===== src/rtl/axi4_lite_pkg.sv =====
// Shared definitions for the AXI4-Lite register bank: response codes,
// FSM state encodings and a constant-evaluable clog2.
package axi4_lite_pkg;

  localparam logic [1:0] RESP_OKAY   = 2'b00;
  localparam logic [1:0] RESP_SLVERR = 2'b10;

  typedef enum logic {
    W_IDLE,
    W_RESP
  } wstate_e;

  typedef enum logic {
    R_IDLE,
    R_DATA
  } rstate_e;

  function automatic int clog2(input int value);
    int result;
    result = 0;
    while ((1 << result) < value) begin
      result++;
    end
    return result;
  endfunction

endpackage


===== src/rtl/axi4_lite_strb_merge.sv =====
// Byte-lane merge: each strobe bit selects the new byte over the old one.
module axi4_lite_strb_merge
  import axi4_lite_pkg::*;
#(
  parameter int DATA_WIDTH = 32
) (
  input  logic [DATA_WIDTH-1:0]   old_data,
  input  logic [DATA_WIDTH-1:0]   new_data,
  input  logic [DATA_WIDTH/8-1:0] strb,
  output logic [DATA_WIDTH-1:0]   merged
);

  always_comb begin
    merged = old_data;
    for (int b = 0; b < DATA_WIDTH / 8; b++) begin
      if (strb[b]) begin
        merged[b*8 +: 8] = new_data[b*8 +: 8];
      end
    end
  end

endmodule


===== src/rtl/axi4_lite_regbank.sv =====
// AXI4-Lite slave register bank with a per-register read-only mask backed by
// HW_STATUS; read and write paths run as independent two-state FSMs.
module axi4_lite_regbank
  import axi4_lite_pkg::*;
#(
  parameter int                   ADDRESS    = 32,
  parameter int                   DATA_WIDTH = 32,
  parameter int                   REG_COUNT  = 16,
  parameter logic [REG_COUNT-1:0] RO_MASK    = '0
) (
  input  logic                            ACLK,
  input  logic                            ARESETN,
  input  logic [ADDRESS-1:0]              S_ARADDR,
  input  logic                            S_ARVALID,
  output logic                            S_ARREADY,
  output logic [DATA_WIDTH-1:0]           S_RDATA,
  output logic [1:0]                      S_RRESP,
  output logic                            S_RVALID,
  input  logic                            S_RREADY,
  input  logic [ADDRESS-1:0]              S_AWADDR,
  input  logic                            S_AWVALID,
  output logic                            S_AWREADY,
  input  logic [DATA_WIDTH-1:0]           S_WDATA,
  input  logic [DATA_WIDTH/8-1:0]         S_WSTRB,
  input  logic                            S_WVALID,
  output logic                            S_WREADY,
  output logic [1:0]                      S_BRESP,
  output logic                            S_BVALID,
  input  logic                            S_BREADY,
  input  logic [REG_COUNT*DATA_WIDTH-1:0] HW_STATUS,
  output logic [REG_COUNT*DATA_WIDTH-1:0] REG_OUT,
  output logic [REG_COUNT-1:0]            WR_PULSE
);

  localparam int STRB_W   = DATA_WIDTH / 8;
  localparam int ADDR_LSB = (DATA_WIDTH == 64) ? 3 : 2;
  localparam int IDX_BITS = clog2(REG_COUNT);
  localparam int IDX_W    = (IDX_BITS == 0) ? 1 : IDX_BITS;
  localparam int KEEP_W   = ADDR_LSB + IDX_W;

  // Only the byte offset and index bits matter; the rest of the address is ignored.
  function automatic logic [IDX_W-1:0] addr_index(input logic [KEEP_W-1:0] a);
    if (IDX_BITS == 0) return '0;
    return a[ADDR_LSB +: IDX_W];
  endfunction

  function automatic logic addr_err(input logic [KEEP_W-1:0] a);
    return (a[ADDR_LSB-1:0] != '0) || (int'(addr_index(a)) >= REG_COUNT);
  endfunction

  wstate_e                wstate_q, wstate_d;
  logic                   aw_held_q, aw_held_d;
  logic                   w_held_q, w_held_d;
  logic [KEEP_W-1:0]      awaddr_q, awaddr_d;
  logic [DATA_WIDTH-1:0]  wdata_q, wdata_d;
  logic [STRB_W-1:0]      wstrb_q, wstrb_d;
  logic                   bvalid_q, bvalid_d;
  logic [1:0]             bresp_q, bresp_d;
  logic [REG_COUNT-1:0]   wr_pulse_q, wr_pulse_d;
  logic [DATA_WIDTH-1:0]  regs_q [REG_COUNT];
  logic [DATA_WIDTH-1:0]  regs_d [REG_COUNT];

  rstate_e                rstate_q, rstate_d;
  logic                   rvalid_q, rvalid_d;
  logic [DATA_WIDTH-1:0]  rdata_q, rdata_d;
  logic [1:0]             rresp_q, rresp_d;

  logic [IDX_W-1:0]       w_idx, r_idx;
  logic                   w_err, r_err;
  logic [KEEP_W-1:0]      araddr;
  logic [DATA_WIDTH-1:0]  merged;
  logic                   unused_addr;

  assign unused_addr = ^{S_AWADDR[ADDRESS-1:KEEP_W], S_ARADDR[ADDRESS-1:KEEP_W]};

  assign w_idx  = addr_index(awaddr_q);
  assign w_err  = addr_err(awaddr_q) || RO_MASK[w_idx] || (wstrb_q == '0);
  assign araddr = S_ARADDR[KEEP_W-1:0];
  assign r_idx  = addr_index(araddr);
  assign r_err  = addr_err(araddr);

  axi4_lite_strb_merge #(
    .DATA_WIDTH(DATA_WIDTH)
  ) u_merge (
    .old_data(regs_q[w_idx]),
    .new_data(wdata_q),
    .strb    (wstrb_q),
    .merged  (merged)
  );

  assign S_AWREADY = (wstate_q == W_IDLE) && !aw_held_q;
  assign S_WREADY  = (wstate_q == W_IDLE) && !w_held_q;
  assign S_BVALID  = bvalid_q;
  assign S_BRESP   = bresp_q;
  assign WR_PULSE  = wr_pulse_q;
  assign S_ARREADY = (rstate_q == R_IDLE);
  assign S_RVALID  = rvalid_q;
  assign S_RDATA   = rdata_q;
  assign S_RRESP   = rresp_q;

  always_comb begin
    REG_OUT = '0;
    for (int i = 0; i < REG_COUNT; i++) begin
      REG_OUT[i*DATA_WIDTH +: DATA_WIDTH] = RO_MASK[i] ? '0 : regs_q[i];
    end
  end

  // Commit happens one edge after the later of AW/W is captured into the holding regs.
  always_comb begin
    wstate_d   = wstate_q;
    aw_held_d  = aw_held_q;
    w_held_d   = w_held_q;
    awaddr_d   = awaddr_q;
    wdata_d    = wdata_q;
    wstrb_d    = wstrb_q;
    bvalid_d   = bvalid_q;
    bresp_d    = bresp_q;
    wr_pulse_d = '0;
    regs_d     = regs_q;
    case (wstate_q)
      W_IDLE: begin
        if (aw_held_q && w_held_q) begin
          bvalid_d = 1'b1;
          bresp_d  = w_err ? RESP_SLVERR : RESP_OKAY;
          wstate_d = W_RESP;
          if (!w_err) begin
            regs_d[w_idx]     = merged;
            wr_pulse_d[w_idx] = 1'b1;
          end
        end else begin
          if (S_AWVALID && !aw_held_q) begin
            aw_held_d = 1'b1;
            awaddr_d  = S_AWADDR[KEEP_W-1:0];
          end
          if (S_WVALID && !w_held_q) begin
            w_held_d = 1'b1;
            wdata_d  = S_WDATA;
            wstrb_d  = S_WSTRB;
          end
        end
      end
      W_RESP: begin
        if (S_BREADY) begin
          bvalid_d  = 1'b0;
          aw_held_d = 1'b0;
          w_held_d  = 1'b0;
          wstate_d  = W_IDLE;
        end
      end
      default: wstate_d = W_IDLE;
    endcase
  end

  // Reads sample regs_q, so a same-edge write commit is not yet visible.
  always_comb begin
    rstate_d = rstate_q;
    rvalid_d = rvalid_q;
    rdata_d  = rdata_q;
    rresp_d  = rresp_q;
    case (rstate_q)
      R_IDLE: begin
        if (S_ARVALID) begin
          rvalid_d = 1'b1;
          rstate_d = R_DATA;
          if (r_err) begin
            rdata_d = '0;
            rresp_d = RESP_SLVERR;
          end else begin
            rresp_d = RESP_OKAY;
            rdata_d = RO_MASK[r_idx] ? HW_STATUS[r_idx*DATA_WIDTH +: DATA_WIDTH]
                                     : regs_q[r_idx];
          end
        end
      end
      R_DATA: begin
        if (S_RREADY) begin
          rvalid_d = 1'b0;
          rstate_d = R_IDLE;
        end
      end
      default: rstate_d = R_IDLE;
    endcase
  end

  always_ff @(posedge ACLK or negedge ARESETN) begin
    if (!ARESETN) begin
      wstate_q   <= W_IDLE;
      aw_held_q  <= 1'b0;
      w_held_q   <= 1'b0;
      awaddr_q   <= '0;
      wdata_q    <= '0;
      wstrb_q    <= '0;
      bvalid_q   <= 1'b0;
      bresp_q    <= RESP_OKAY;
      wr_pulse_q <= '0;
      for (int i = 0; i < REG_COUNT; i++) begin
        regs_q[i] <= '0;
      end
      rstate_q   <= R_IDLE;
      rvalid_q   <= 1'b0;
      rdata_q    <= '0;
      rresp_q    <= RESP_OKAY;
    end else begin
      wstate_q   <= wstate_d;
      aw_held_q  <= aw_held_d;
      w_held_q   <= w_held_d;
      awaddr_q   <= awaddr_d;
      wdata_q    <= wdata_d;
      wstrb_q    <= wstrb_d;
      bvalid_q   <= bvalid_d;
      bresp_q    <= bresp_d;
      wr_pulse_q <= wr_pulse_d;
      regs_q     <= regs_d;
      rstate_q   <= rstate_d;
      rvalid_q   <= rvalid_d;
      rdata_q    <= rdata_d;
      rresp_q    <= rresp_d;
    end
  end

endmodule


===== config.mk =====
export PLATFORM = ihp-sg13g2
export DESIGN_NAME = axi4_lite_regbank
export DESIGN_NICKNAME = d
export VERILOG_FILES = /design/src/rtl/axi4_lite_pkg.sv /design/src/rtl/axi4_lite_strb_merge.sv /design/src/rtl/axi4_lite_regbank.sv
export SDC_FILE = /design/constraint.sdc
export NUM_CORES = 1
export LEC_CHECK = 0
export ABC_AREA = 1
export BUFFER_PORTS_ARGS = -buffer_cell sg13g2_buf_1
export CORE_UTILIZATION = 49
export DETAILED_ROUTE_END_ITERATION = 10
export PLACE_DENSITY = 0.79
export SETUP_SLACK_MARGIN = 0.5
export SLEW_MARGIN = 10
export SYNTH_ARGS = -nofsm -noshare
export SYNTH_HDL_FRONTEND = slang
export SYNTH_SLANG_ARGS = --single-unit

===== constraint.sdc =====
create_clock -name ACLK -period 1.4 [get_ports ACLK]
set_clock_uncertainty 0.05 [all_clocks]
set_input_delay 0.28 -clock ACLK [delete_from_list [all_inputs] [get_ports ACLK]]
set_output_delay 0.28 -clock ACLK [all_outputs]
set_load 0.1 [all_outputs]

# == After elaboration in Yosys (flattened, before gate mapping) ==
# Memories as Yosys holds them, arrays and structs flattened.
# Index checks and enable logic that the tools add are counted.
# classes
order_cmp,6
bitwise_logic,6
n_reduce_logical,23
n_mux,42
n_eq_ne,7
shifts,1
# ops
cell,count
$bwmux W512,1
$shiftx A512 B10 Y32,1
$bmux W32 S4,2
$mux W32,7
$demux W32 S4,1
$mux W16,3
$mux W8,4
$mux W1,15
$reduce_and A3 Y1,5
$pmux W1 S2,6
$ge A5 B5 Y1 const B,2
$lt A4 B5 Y1 const B,2
$not A4 Y5,2
$ne A2 B2 Y1 const B,4
$reduce_and A2 Y1,4
$logic_and A1 B1 Y1,7
$ne A2 B1 Y1 const B,3
$lt A5 B1 Y1 const B,1
$demux W1 S4,1
$ge A4 B1 Y1 const B,1
$logic_not A4 Y1,1
$mux W2,2
$not A1 Y1,4
$reduce_bool A2 Y1,2
other kinds (2),4
# word_totals
mem_count,2
output_inout_bits,569
romBits,32
register_bits,612
in_bits,619
wordCells,116
# memory_table
memory,depth,word_bits,rd,rd_ports_with_merged_regs,write_ports,line_no,text
(no name shown),16,1,1,0,0,axi4_lite_regbank.sv:170,rdata_d = RO_MASK[r_idx] ? HW_STATUS[r_idx*DATA_WIDTH +: DATA_WIDTH]
(no name shown),16,1,1,0,0,axi4_lite_regbank.sv:77,assign w_err = addr_err(awaddr_q) || RO_MASK[w_idx] || (wstrb_q == '0);

# == Logic depth before layout (Yosys ltp) ==
# Gate-level depths: netlist of the first run.
# logic_depth
word_depth,7
ltp_mapped,15

# == Modules after synthesis ==
# A second synthesis of the first run with hierarchy kept.
# hier_totals
hier_cells,4559
area_unflattened_um2,72453.8
# modules_own_cells
module,seq_area_each_um2,cells_each,instances,area_per_inst_um2
axi4_lite_regbank,29883.2,4455,1,71205.5
axi4_lite_strb_merge,0.0,104,1,1248.3

# == Worst setup path after synthesis of the first run ==
# OpenSTA, ideal clock, no wires.
# synth_path
kind,flip-flop to flip-flop
startpoint,register wstate_q
endpoint,register wdata_q[10]
path_stages_with_launch,7
path_buffers,3
required_ps,1232
path_slack_ps,-236
arrival_ps,1469
cell_sequence,dfrbpq_1 > buf_4 > nor2_1 > nand2_1 > buf_1 > buf_1 > mux2_1
# synth_between
elab_chain_len,2
# synth_rtl
item,line_no,text
start: declaration,axi4_lite_regbank.sv:51,"wstate_e wstate_q, wstate_d;"
start signal: assignment,axi4_lite_regbank.sv:204,wstate_q <= wstate_d;
$not A1 Y1 (no source line),n/a,
$reduce_and A3 Y1 (no source line),n/a,
end signal: assignment,axi4_lite_regbank.sv:208,wdata_q <= wdata_d;
end: declaration,axi4_lite_regbank.sv:55,"logic [DATA_WIDTH-1:0] wdata_q, wdata_d;"
# Every way passes these cells.
# A chain may end at the register's enable or synchronous reset.

# == Worst setup path after layout of the first run ==
# layout_path
startpoint,register awaddr_q[3]
endpoint,register regs_q (netlist bit REG_OUT[75])
# layout_between
elab_chain_len,6
word_cells_on_any_way,17
classes_between,2 x order compare; 8 x mux; 2 x bitwise; 4 x reduce/logical; 1 x memory
# layout_rtl
item,line_no,text
start: declaration,axi4_lite_regbank.sv:54,"logic [KEEP_W-1:0] awaddr_q, awaddr_d;"
start signal: assignment,axi4_lite_regbank.sv:207,awaddr_q <= awaddr_d;
$not A4 Y5 (not written as such) or $mem_v2 Z16 W1 (tied branches),n/a,
"$ge A5 B5 Y1 (not written as such), or another cell as far along",axi4_lite_regbank.sv:127,regs_d[w_idx] = merged;
"$logic_and A1 B1 Y1 (not written as such), or another cell as far along",axi4_lite_regbank.sv:127,
"$mux W32 (not written as such), or another cell as far along",axi4_lite_regbank.sv:127,
"$demux W32 S4, or another cell as far along",axi4_lite_regbank.sv:127,
$bwmux W512 or $reduce_and A3 Y1 (tied branches),n/a,
end signal: assignment,axi4_lite_regbank.sv:213,regs_q <= regs_d;
end: declaration,axi4_lite_regbank.sv:60,logic [DATA_WIDTH-1:0] regs_q [REG_COUNT];
# Several ways; a longest one is shown, not always the timed one. The select of a mux whose other input is x is not followed.

==> results of run 1 <==
worst max-delay path, stage by stage, from the launching register on:
cell	delay [ns]
dfrbpq_2	0.30
inv_4	0.06
nor2_2	0.17
buf_8	0.13
buf_1	0.12
nand2_2	0.08
nand2_1	0.08
nor2_1	0.09
nor2b_1	0.14
nor2_1	0.09
nand3_1	0.10
buf_4	0.13
buf_1	0.13
nand3_1	0.13
nand2_1	0.06
metal layers:
metal	track usage, %	routed length, um	vias to the layer above	part of all wire, %
Metal5	0.581	6630	-	2.2
Metal4	3.12	46300	616	15
Metal3	34.8	136000	5627	45
Metal2	40.4	111000	21900	37
Metal1	-	-	19500	-
per-stage QoR:
| step | std cells | utilization (%) | instance area, um^2 |
|---|---|---|---|
| final | 6470 | 68.4 | 96100 |
| after global routing | 6470 | 68.4 | 96100 |
| after CTS | 6321 | 63.6 | 89400 |
| after detailed placement | 6158 | 58.0 | 81500 |
| after global placement | 6149 | 57.9 | 81500 |
| after floorplan | 4900 | - | 71800 |
repair_timing:
item                                    in CTS  in global routing
pin swaps                                   89                276
hold endpoints to repair                    13                  9
gates resized for setup                    295                589
endpoints found under the setup margin    1169               1172
setup buffers                               52                140
hold buffers                                12                  9
synthesized netlist by cell type, types with 94 or more instances:
master | number | area, um^2
nand2_1 | 1665 | 12100
nand3_1 | 961 | 8720
dfrbpq_1 | 610 | 29900
a21oi_1 | 224 | 2030
inv_1 | 183 | 996
o21ai_1 | 175 | 1590
nor2_1 | 168 | 1220
buf_8 | 139 | 3280
nor2b_1 | 116 | 1050
buf_1 | 114 | 827
nand2_2 | 111 | 1210
buf_2 | 94 | 853
kinds of logic (layout without fill, tap and decap cells):
kind of cell / Yosys count / count (layout)
multiplexers: 32 / 32
AND/OR/NAND/NOR: 3123 / 3123
flip-flops: 610 / 610
other: 1 / 2
buffers and inverters: 677 / 2247
AO/OA/AOI/OAI: 456 / 456
sequential cells by signal, summed over array words and instances, names as in the netlist, 4 cells and up:
register,count
wstrb_q,4
S_RDATA,32
WR_PULSE,16
REG_OUT,512
wdata_q,32
awaddr_q,6
report_power, final:
group          internal [mW]  switching (mW)
clock network           10.1            6.01
registers               29.0            4.08
logic                   10.6            25.5
total                   49.7            35.6
final cells by class:
cell class | count | area [um^2] | area share, %
multi-input cells | 3611 | 32000 | 33.3
repair buffers | 1937 | 28100 | 29.2
flip-flops and latches | 610 | 30000 | 31.2
clock inverters | 2 | 18.1 | 0.0189
clock buffers | 97 | 4400 | 4.58
inverters | 211 | 1650 | 1.71
tie cells | 2 | 14.5 | 0.0151
how the worst max path moves through the flow:
stage                            start                        to  cells past startpoint
2_1_floorplan  awaddr_q[3]$_DFFE_PN0P_  REG_OUT[272]$_DFFE_PN0P_                     13
3_3_place_gp    wstrb_q[3]$_DFFE_PN0P_  REG_OUT[311]$_DFFE_PN0P_                     10
3_5_place_dp    wstrb_q[3]$_DFFE_PN0P_  REG_OUT[318]$_DFFE_PN0P_                     10
4_1_cts         wstrb_q[1]$_DFFE_PN0P_   REG_OUT[71]$_DFFE_PN0P_                     11
5_1_grt         wstrb_q[1]$_DFFE_PN0P_  REG_OUT[243]$_DFFE_PN0P_                     12
6_report       awaddr_q[3]$_DFFE_PN0P_   REG_OUT[75]$_DFFE_PN0P_                     14
==> reports/summary.txt, run 1 <==
Initial drt markers = 6811
Worst endpoint required time = 1.57 ns
TritonCTS buffer count = 94
DP Wirelength = 205000 um
Hold path start = S_WDATA[21]
Synthesized flop and latch total = 610
DRC Markers = 0
Share of cells above drive strength 1 = 28.2%
Die Y = 412 um
GP Congestion = 0.633
Slew margin rel. = 81.3%
GRT Util Overall = 19.6%
Fill count = 5921
Hold Fails Final Rpt = 0
Run status = complete, but fails checks
Vias in the first global route = 40300
Startpoint type of the worst setup path = register
Crit path kind = register to register
Die footprint = 169000 um^2
Die W = 412 um
H-tree levels = 4
Pre-CTS WS = -0.774 ns
Worst hold path depth = 2
Pwr dens = 887 nW/um^2
Area growth, synth to finish = 38.4%
Max Slew Vio Count = 0
CP endpoint kind = register
Crit path arrival time = 2.13 ns
Worst-Skew Late Latency = 0.37 ns
Initial antenna violation count = 0
Clock Sinks = 610
Routed Antenna Nets = 0
Tcrit/Tclk final = 140%
DRT Pass-1 Iters = 5
Compound-Gate Fraction of Synth Area = 6.10%
Syn avg cell area = 14.2 um^2
Reg2reg path depth = 14
# Taps = 0
Mux contribution to synthesized area = 0.836%
Final WS setup = -0.559 ns
Max-fanout violation count = 1
Post-layout minimum cycle time = 1.96 ns
Hold crit path type = primary input to register
Unrepaired setup endpoints after global routing = yes
GRT overflow = 0
Worst slew pin tran = 0.469 ns
Setup TNS Final = -177.34 ns
Leak = 3840 nW
Most used DFF post-synth = dfrbpq_1
Largest net degree at the start of global routing = 17
Library cells used by synthesis = 26
Final setup violation count = 548
Critical R2R Capture = REG_OUT[75]$_DFFE_PN0P_
TritonCTS clock tree = built
Most frequent cells in the layout = 1207 x nand2_1, 961 x nand3_1, 891 x buf_1
Peak Freq = 0.510 GHz
Mapped Area = 69500 um^2
Failing checks = fanout limit, setup timing
WHS = 0.0839 ns
Commonest non-fill, non-tap cell in the layout = nand2_1
Post-Route WL = 300000 um
Vias = 47700
Peak supply drop = 19.8 mV
Largest family of logic cells by synthesized area = simple AND/OR/NAND/NOR gates
# IOs = 1188
Post-DR wirelength/cell = 46.3 um
Clock Tree Buf Depth = 3
Core area = 141000 um^2
Crit-path max FO = 7
Ant diodes = 0
Setup slack, reg-to-reg = -0.56 ns
DR vias/cell = 7.37
Row cnt = 99
Layout net count = 7086
Hold Path Sink = wdata_q[21]$_DFFE_PN0P_
First-pass GRT wire length = 367000 um
CTS clk-pin slew, worst paths = 0.03 ns
Post-synthesis xor/xnor area fraction = 0%
Synth Instances = 4899
PortBufs = 621
# Max-Cap Violations = 0
Overall power = 85.3 mW
Register area share after synthesis = 43.0%
Initial Util = 49.4%
Simple-gate share of the synthesized area = 36.5%
Synth warn = 1
Clock root cell = buf_16
Critical R2R Launch = awaddr_q[3]$_DFFE_PN0P_
Power figures use the tool's default switching activity.
==> run 2: changes to the inputs <==
--- a/config.mk
+++ b/config.mk
@@ -5,11 +5,11 @@
 export SDC_FILE = /design/constraint.sdc
 export NUM_CORES = 1
 export LEC_CHECK = 0
-export ABC_AREA = 1
 export BUFFER_PORTS_ARGS = -buffer_cell sg13g2_buf_1
-export CORE_UTILIZATION = 49
+export CORE_AREA = 18 18 392 395
 export DETAILED_ROUTE_END_ITERATION = 10
-export PLACE_DENSITY = 0.79
+export DIE_AREA = 0 0 410 413
+export PLACE_DENSITY = 0.74
 export SETUP_SLACK_MARGIN = 0.5
 export SLEW_MARGIN = 10
 export SYNTH_ARGS = -nofsm -noshare
==> reports/summary.txt, run 2 <==
Most frequent cells in the layout = 824 x buf_1, 565 x mux2_1, 394 x nand2_1 (was 1207 x nand2_1, 961 x nand3_1, 891 x buf_1)
# Max-Cap Violations = 0 (unchanged)
Leak = 4330 nW (was 3840 nW)
DP Wirelength = 161000 um (was 205000 um)
Clock Sinks = 610 (unchanged)
Tcrit/Tclk final = 118% (was 140%)
DRC Markers = 0 (unchanged)
Routed Antenna Nets = 0 (unchanged)
Unrepaired setup endpoints after global routing = yes (unchanged)
Startpoint type of the worst setup path = register (unchanged)
Worst endpoint required time = 1.53 ns (was 1.57 ns)
Clock Tree Buf Depth = 3 (unchanged)
Metal2 WL = 95300 um (was 111000 um)
Mapped Area = 62600 um^2 (was 69500 um^2)
Setup slack, reg-to-reg = -0.25 ns (was -0.56 ns)
PortBufs = 621 (unchanged)
Most used DFF post-synth = dfrbpq_1 (unchanged)
Post-Route WL = 225000 um (was 300000 um)
Hold crit path type = primary input to register (unchanged)
Area occupied by multi-input gates = 28100 um^2 (was 32000 um^2)
Leading area contributor after synthesis = dfrbpq_1 (unchanged)
Reg2reg path depth = 12 (was 14)
Flop pwr share = 36.0% (was 38.8%)
Fill count = 6066 (was 5921)
GP Congestion = 0.619 (was 0.633)
Hold Fails Final Rpt = 0 (unchanged)
CTS clk-pin slew, worst paths = 0.02 ns (was 0.03 ns)
Share of cells above drive strength 1 = 32.8% (was 28.2%)
Synthesized flop and latch total = 610 (unchanged)
Area fraction of the dominant cell type after synthesis = 47.7% (was 43.0%)
Worst slew pin tran = 0.478 ns (was 0.469 ns)
Crit path arrival time = 1.77 ns (was 2.13 ns)
Vias in the first global route = 29800 (was 40300)
Initial antenna violation count = 0 (unchanged)
Max-fanout violation count = 1 (unchanged)
Buf/Inv on CP = 7 (was 5)
Syn avg cell area = 20.6 um^2 (was 14.2 um^2)
CP endpoint kind = register (unchanged)
# IOs = 1188 (unchanged)
Synth warn = 1 (unchanged)
Ant diodes = 0 (unchanged)
Max reg flops = 512 (unchanged)
# Taps = 0 (unchanged)
Final WS setup = -0.245 ns (was -0.559 ns)
Layout net count = 5032 (was 7086)
Clock power frac = 15.0% (was 18.9%)
TritonCTS clock tree = built (unchanged)
Area growth, synth to finish = 38.0% (was 38.4%)
Peak supply drop = 23.9 mV (was 19.8 mV)
Crit path kind = register to register (unchanged)
Critical R2R Launch = awaddr_q[2]$_DFFE_PN0P_ (was awaddr_q[3]$_DFFE_PN0P_)
Most used cell, CP = buf_8
Hold Path Sink = wdata_q[15]$_DFFE_PN0P_ (was wdata_q[21]$_DFFE_PN0P_)
Critical R2R Capture = REG_OUT[394]$_DFFE_PN0P_ (was REG_OUT[75]$_DFFE_PN0P_)
Post-layout minimum cycle time = 1.65 ns (was 1.96 ns)
Crit-path cells = buf_16 -> buf_8 -> buf_8 -> mux2_1 -> nand3_1 -> buf_2 -> buf_8 -> buf_8 -> nand2_2 -> buf_1 -> nor2_2 -> a221oi_1 (was inv_4 -> nor2_2 -> buf_8 -> buf_1 -> nand2_2 -> nand2_1 -> nor2_1 -> nor2b_1 -> nor2_1 -> nand3_1 -> buf_4 -> buf_1 -> nand3_1 -> nand2_1)
Library cells used by synthesis = 37 (was 26)
Run status = complete, but fails checks (unchanged)
TritonCTS buffer count = 94 (unchanged)
Metal3 routed WL = 108000 um (was 136000 um)
Die Y = 413 um (was 412 um)
Vias = 32500 (was 47700)
Most frequent cell after synthesis = dfrbpq_1 (was nand2_1)
Crit-path max FO = 6 (was 7)
Largest net degree at the start of global routing = 17 (unchanged)
Clock root cell = buf_16 (unchanged)
Register area share after synthesis = 47.7% (was 43.0%)
Crit-path leading delay family = buffers and inverters (was simple AND/OR/NAND/NOR gates)
Overall power = 106 mW (was 85.3 mW)
Sw Pwr = 43.4 mW (was 35.6 mW)
Worst path slowest cell = dfrbpq_2 (unchanged)
Failing checks = fanout limit, setup timing (unchanged)
First-pass GRT wire length = 284000 um (was 367000 um)
Worst hold path depth = 2 (unchanged)
DR WL Metal4 = 19900 um (was 46300 um)
Post-DR wirelength/cell = 51.0 um (was 46.3 um)
Top post-synthesis cells by count = 610 x dfrbpq_1, 565 x mux2_1, 427 x nand2_1, 202 x o21ai_1, 148 x mux4_1 (was 1665 x nand2_1, 961 x nand3_1, 610 x dfrbpq_1, 224 x a21oi_1, 183 x inv_1)
DRT Pass-1 Iters = 5 (unchanged)
Setup TNS Final = -54.35 ns (was -177.34 ns)
DR vias/cell = 7.36 (was 7.37)
H-tree levels = 4 (unchanged)
Initial drt markers = 3243 (was 6811)
Synth top area cells = dfrbpq_1 48%, mux2_1 16%, mux4_1 9.0%, nand2_1 4.9%, buf_8 3.4% (was dfrbpq_1 43%, nand2_1 17%, nand3_1 13%, buf_8 4.7%, buf_16 3.0%)
Pwr dens = 1220 nW/um^2 (was 887 nW/um^2)
Synth Instances = 3041 (was 4899)
Int Pwr = 62.2 mW (was 49.7 mW)
Die W = 410 um (was 412 um)
Final setup violation count = 511 (was 548)
WHS = 0.0847 ns (was 0.0839 ns)
GRT overflow = 0 (unchanged)
Hold path start = S_WDATA[15] (was S_WDATA[21])
Number of cells on the critical path = 12 (was 14)
Row cnt = 99 (unchanged)
Initial Util = 44.8% (was 49.4%)
Worst-Skew Late Latency = 0.34 ns (was 0.37 ns)
Sequential Area = 30600 um^2 (was 30000 um^2)
Max Slew Vio Count = 0 (unchanged)
Commonest non-fill, non-tap cell in the layout = buf_1 (was nand2_1)
Sw Ratio = 41.1% (was 41.7%)
Peak Freq = 0.608 GHz (was 0.510 GHz)
Core area = 140000 um^2 (was 141000 um^2)
Slew margin rel. = 80.9% (was 81.3%)
GRT Util Overall = 15.3% (was 19.6%)
Comb pwr share = 49.0% (was 42.3%)
Die footprint = 169000 um^2 (about the same)
CP peak stage delay = 0.22 ns (was 0.30 ns)
==> run 2: per-layer routing <==
| layer | global-route usage (%) | share of wire, % | vias to the layer above |
|---|---|---|---|
| Metal5 | 0.236 | 0.62 | - |
| Metal1 | - | - | 14100 |
| Metal3 | 27.8 | 48 | 2447 |
| Metal4 | 0.929 | 8.8 | 104 |
| Metal2 | 32.5 | 42 | 15900 |
==> run 2: how the worst max path moves through the flow <==
stage | startpoint | end | slack (ns)
floorplan | awaddr_q[2]$_DFFE_PN0P_ | REG_OUT[304]$_DFFE_PN0P_ | 0.07
global placement | awaddr_q[5]$_DFFE_PN0P_ | REG_OUT[462]$_DFFE_PN0P_ | -0.24
detailed placement | awaddr_q[4]$_DFFE_PN0P_ | REG_OUT[494]$_DFFE_PN0P_ | -0.27
CTS | awaddr_q[2]$_DFFE_PN0P_ | REG_OUT[478]$_DFFE_PN0P_ | -0.18
global route | awaddr_q[2]$_DFFE_PN0P_ | REG_OUT[39]$_DFFE_PN0P_ | -0.31
finish | awaddr_q[2]$_DFFE_PN0P_ | REG_OUT[394]$_DFFE_PN0P_ | -0.25
==> run 2: power by group through the flow <==
| stage | logic (mW) | clock network (mW) | registers (mW) |
|---|---|---|---|
| floorplan | 17.9 | 0 | 52.6 |
| global placement | 43.9 | 0 | 37.1 |
| detailed placement | 44.3 | 0 | 37.3 |
| CTS | 46.1 | 15.5 | 37.2 |
| global route | 53.2 | 16.3 | 38.2 |
| finish | 51.7 | 15.8 | 38.0 |
==> run 2: layout make-up <==
cell class	count	area share, %
flip-flops and latches	610	35.4
multi-input cells	2016	32.5
clock buffers	98	5.14
tie cells	2	0.0168
inverters	67	0.609
repair buffers	1622	26.4
==> run 2: stage by stage <==
step	utilization (%)	area, um^2	cells	setup slack (ns)
6_report	61.9	86500	4415	-0.245
5_1_grt	61.9	86500	4415	-0.310
4_1_cts	57.5	80300	4290	-0.182
3_5_place_dp	52.8	73800	4111	-0.273
3_3_place_gp	52.8	73800	4110	-0.242
2_1_floorplan	-	63800	3042	0.0670
==> run 2: kinds of logic (layout without fill, tap and decap cells) <==
| group | after synthesis | count (layout) | share of synthesized area, % |
|---|---|---|---|
| buf+inv | 414 | 1787 | 8.74 |
| simple gates | 956 | 956 | 12.8 |
| mux | 713 | 713 | 25.4 |
| flops | 610 | 610 | 47.7 |
| other cells | 1 | 2 | 0.0116 |
| compound gates | 347 | 347 | 5.32 |
==> run 2: repair_timing <==
| item | 4_1_cts | 5_1_grt |
|---|---|---|
| resized for setup | 131 | 617 |
| pin swaps | 54 | 255 |
| setup buffers | 66 | 125 |
| endpoints found under the hold margin | 16 | 0 |
| hold buffers | 15 | 0 |
| cloned | 0 | 0 |
| endpoints found under the setup margin | 1171 | 1173 |
==> run 3: changes to the inputs <==
--- a/config.mk
+++ b/config.mk
@@ -6,9 +6,9 @@
 export NUM_CORES = 1
 export LEC_CHECK = 0
 export BUFFER_PORTS_ARGS = -buffer_cell sg13g2_buf_1
-export CORE_AREA = 18 18 392 395
+export CORE_AREA = 17 17 391 394
 export DETAILED_ROUTE_END_ITERATION = 10
-export DIE_AREA = 0 0 410 413
+export DIE_AREA = 0 0 408 411
 export PLACE_DENSITY = 0.74
 export SETUP_SLACK_MARGIN = 0.5
 export SLEW_MARGIN = 10
==> reports/summary.txt, run 3 (synthesis gave the netlist of run 2 again) <==
Placed Cells = 4127 (was 4111)
PortBufs = 621 (unchanged)
Crit path arrival time = 2.01 ns (was 1.77 ns)
Failing checks = fanout limit, setup timing (unchanged)
First-pass GRT wire length = 287000 um (was 284000 um)
Max-fanout violation count = 1 (unchanged)
Pwr dens = 1220 nW/um^2 (about the same)
DP Area = 74100 um^2 (was 73800 um^2)
Unrepaired setup endpoints after global routing = yes (unchanged)
Final setup violation count = 528 (was 511)
Crit-path leading delay family = buffers and inverters (unchanged)
GR Util Metal3 = 27.9% (was 27.8%)
Vias in the first global route = 30100 (was 29800)
Int Pwr = 68.7 mW (was 62.2 mW)
GRT busiest layer = Metal2 (unchanged)
Initial drt markers = 4588 (was 3243)
Startpoint type of the worst setup path = register (unchanged)
DRC Markers = 0 (unchanged)
DRT Pass-1 Iters = 5 (unchanged)
GRT Util Overall = 15.5% (was 15.3%)
Die footprint = 168000 um^2 (was 169000 um^2)
Core Util, Final = 68.0% (was 61.9%)
Post-layout minimum cycle time = 1.85 ns (was 1.65 ns)
Tcrit/Tclk final = 132% (was 118%)
Final WS setup = -0.450 ns (was -0.245 ns)
Most used cell, CP = buf_16 (was buf_8)
Initial antenna violation count = 0 (unchanged)
Run status = complete, but fails checks (unchanged)
Crit-path max FO = 7 (was 6)
Setup TNS Final = -122.49 ns (was -54.35 ns)
GRT overflow = 0 (unchanged)
Max Slew Vio Count = 0 (unchanged)
H-tree levels = 4 (unchanged)
DP Wirelength = 161000 um (about the same)
Row cnt = 99 (unchanged)
Crit-path cells = buf_2 -> buf_8 -> buf_16 -> buf_8 -> buf_16 -> buf_16 -> mux2_1 -> nand3_1 -> and4_1 -> a22oi_1 -> buf_4 -> mux2_1 (was buf_16 -> buf_8 -> buf_8 -> mux2_1 -> nand3_1 -> buf_2 -> buf_8 -> buf_8 -> nand2_2 -> buf_1 -> nor2_2 -> a221oi_1)
Metal2 Usage GRT = 33.1% (was 32.5%)
CTS clk-pin slew, worst paths = 0.03 ns (was 0.02 ns)
Overall power = 116 mW (was 106 mW)
Routed Antenna Nets = 0 (unchanged)
Commonest non-fill, non-tap cell in the layout = buf_1 (unchanged)
Ant diodes = 0 (unchanged)
TritonCTS clock tree = built (unchanged)
TritonCTS buffer count = 94 (unchanged)
Most frequent cells in the layout = 787 x buf_1, 565 x mux2_1, 409 x dfrbpq_2 (was 824 x buf_1, 565 x mux2_1, 394 x nand2_1)
GP Congestion = 0.635 (was 0.619)
Peak Freq = 0.540 GHz (was 0.608 GHz)
Worst endpoint required time = 1.56 ns (was 1.53 ns)
Clock root cell = buf_16 (unchanged)
# Taps = 0 (unchanged)
Layout net count = 5265 (was 5032)
Pre-CTS WS = -0.465 ns (was -0.273 ns)
Max reg flops = 512 (unchanged)
Comb pwr share = 52.2% (was 49.0%)
Largest net degree at the start of global routing = 17 (unchanged)
DR vias/cell = 7.76 (was 7.36)
Sw Pwr = 47.1 mW (was 43.4 mW)
Crit path kind = register to register (unchanged)
Die W = 408 um (was 410 um)
Worst slew pin tran = 0.484 ns (was 0.478 ns)
Clock Tree Buf Depth = 3 (unchanged)
Metal4 usage = 1.27% (was 0.929%)
WHS = 0.0887 ns (was 0.0847 ns)
# Max-Cap Violations = 0 (unchanged)
Buf/Inv on CP = 7 (unchanged)
Share of cells above drive strength 1 = 38.0% (was 32.8%)
Die Y = 411 um (was 413 um)
CP peak stage delay = 0.20 ns (was 0.22 ns)
Area growth, synth to finish = 51.8% (was 38.0%)
Worst-Skew Late Latency = 0.37 ns (was 0.34 ns)
Fill count = 5173 (was 6066)
Clock Sinks = 610 (unchanged)
Worst path slowest cell = dfrbpq_2 (unchanged)
Area occupied by multi-input gates = 28200 um^2 (was 28100 um^2)
CP endpoint kind = register (unchanged)
Post-DR wirelength/cell = 55.7 um (was 51.0 um)
Peak supply drop = 22.7 mV (was 23.9 mV)
Flop pwr share = 33.8% (was 36.0%)
Leak = 4130 nW (was 4330 nW)
Core area = 140000 um^2 (unchanged)
Slew margin rel. = 80.7% (was 80.9%)
Clock power frac = 14.0% (was 15.0%)
Hold crit path type = primary input to register (unchanged)
Hold Fails Final Rpt = 0 (unchanged)
Layout Cells excl Fill = 4648 (was 4415)
Initial Util = 44.8% (unchanged)
Sw Ratio = 40.6% (was 41.1%)
Post-Layout Inst Area = 95100 um^2 (was 86500 um^2)
Vias = 36100 (was 32500)
Sequential Area = 30600 um^2 (about the same)
# IOs = 1188 (unchanged)
Post-Route WL = 259000 um (was 225000 um)
==> run 3: cell count changes in the layout (fill, tap and decap cells not counted), sizes merged <==
cell,before,now
dlygate4sd3,15,26
buf,1705,1927
==> run 3: power groups by stage <==
stage | Sequential, mW | Combinational [mW] | Clock (mW)
finish | 39.1 | 60.4 | 16.2
global route | 39.2 | 61.8 | 16.6
CTS | 37.2 | 47.1 | 15.6
detailed placement | 37.3 | 44.5 | 0
global placement | 37.1 | 44.0 | 0
floorplan | 52.6 | 17.9 | 0
==> run 3: path summary, 6_finish.rpt <==
kind | startpoint | end | slack, ns | cells after the start
setup / recovery | awaddr_q[2]$_DFFE_PN0P_ | REG_OUT[275]$_DFFE_PN0P_ | -0.45 | 12
hold / removal | S_AWADDR[1] | awaddr_q[1]$_DFFE_PN0P_ | 0.09 | 2
setup reg to reg | awaddr_q[2]$_DFFE_PN0P_ | REG_OUT[275]$_DFFE_PN0P_ | -0.45 | 12
hold reg to reg | S_RDATA[4]$_DFFE_PN0P_ | S_RDATA[4]$_DFFE_PN0P_ | 0.23 | 2
max in group asynchronous | ARESETN | REG_OUT[369]$_DFFE_PN0P_ | 0.49 | 5
min in group asynchronous | ARESETN | REG_OUT[165]$_DFFE_PN0P_ | 0.31 | 3
==> run 3: layer usage <==
| layer | share of wire [%] | wire (um) | vias to the layer above |
|---|---|---|---|
| Metal1 | - | - | 14600 |
| Metal4 | 12 | 31000 | 276 |
| Metal3 | 45 | 117000 | 3568 |
| Metal5 | 1.3 | 3250 | - |
| Metal2 | 42 | 108000 | 17700 |
==> run 3: final cells by class <==
class | instances | area share [%]
clock buffer | 98 | 4.68
timing repair buffer | 1855 | 32.8
multi-input combinational | 2016 | 29.7
inverter | 67 | 0.553
sequential | 610 | 32.2
tie | 2 | 0.0153
==> run 3: repair_timing <==
action / CTS / global route
endpoints found under the hold margin: 8 / 18
gates resized for setup: 230 / 1353
hold buffers: 8 / 18
setup endpoints to repair: 1171 / 1172
pin swaps: 137 / 211
setup buffers: 85 / 312
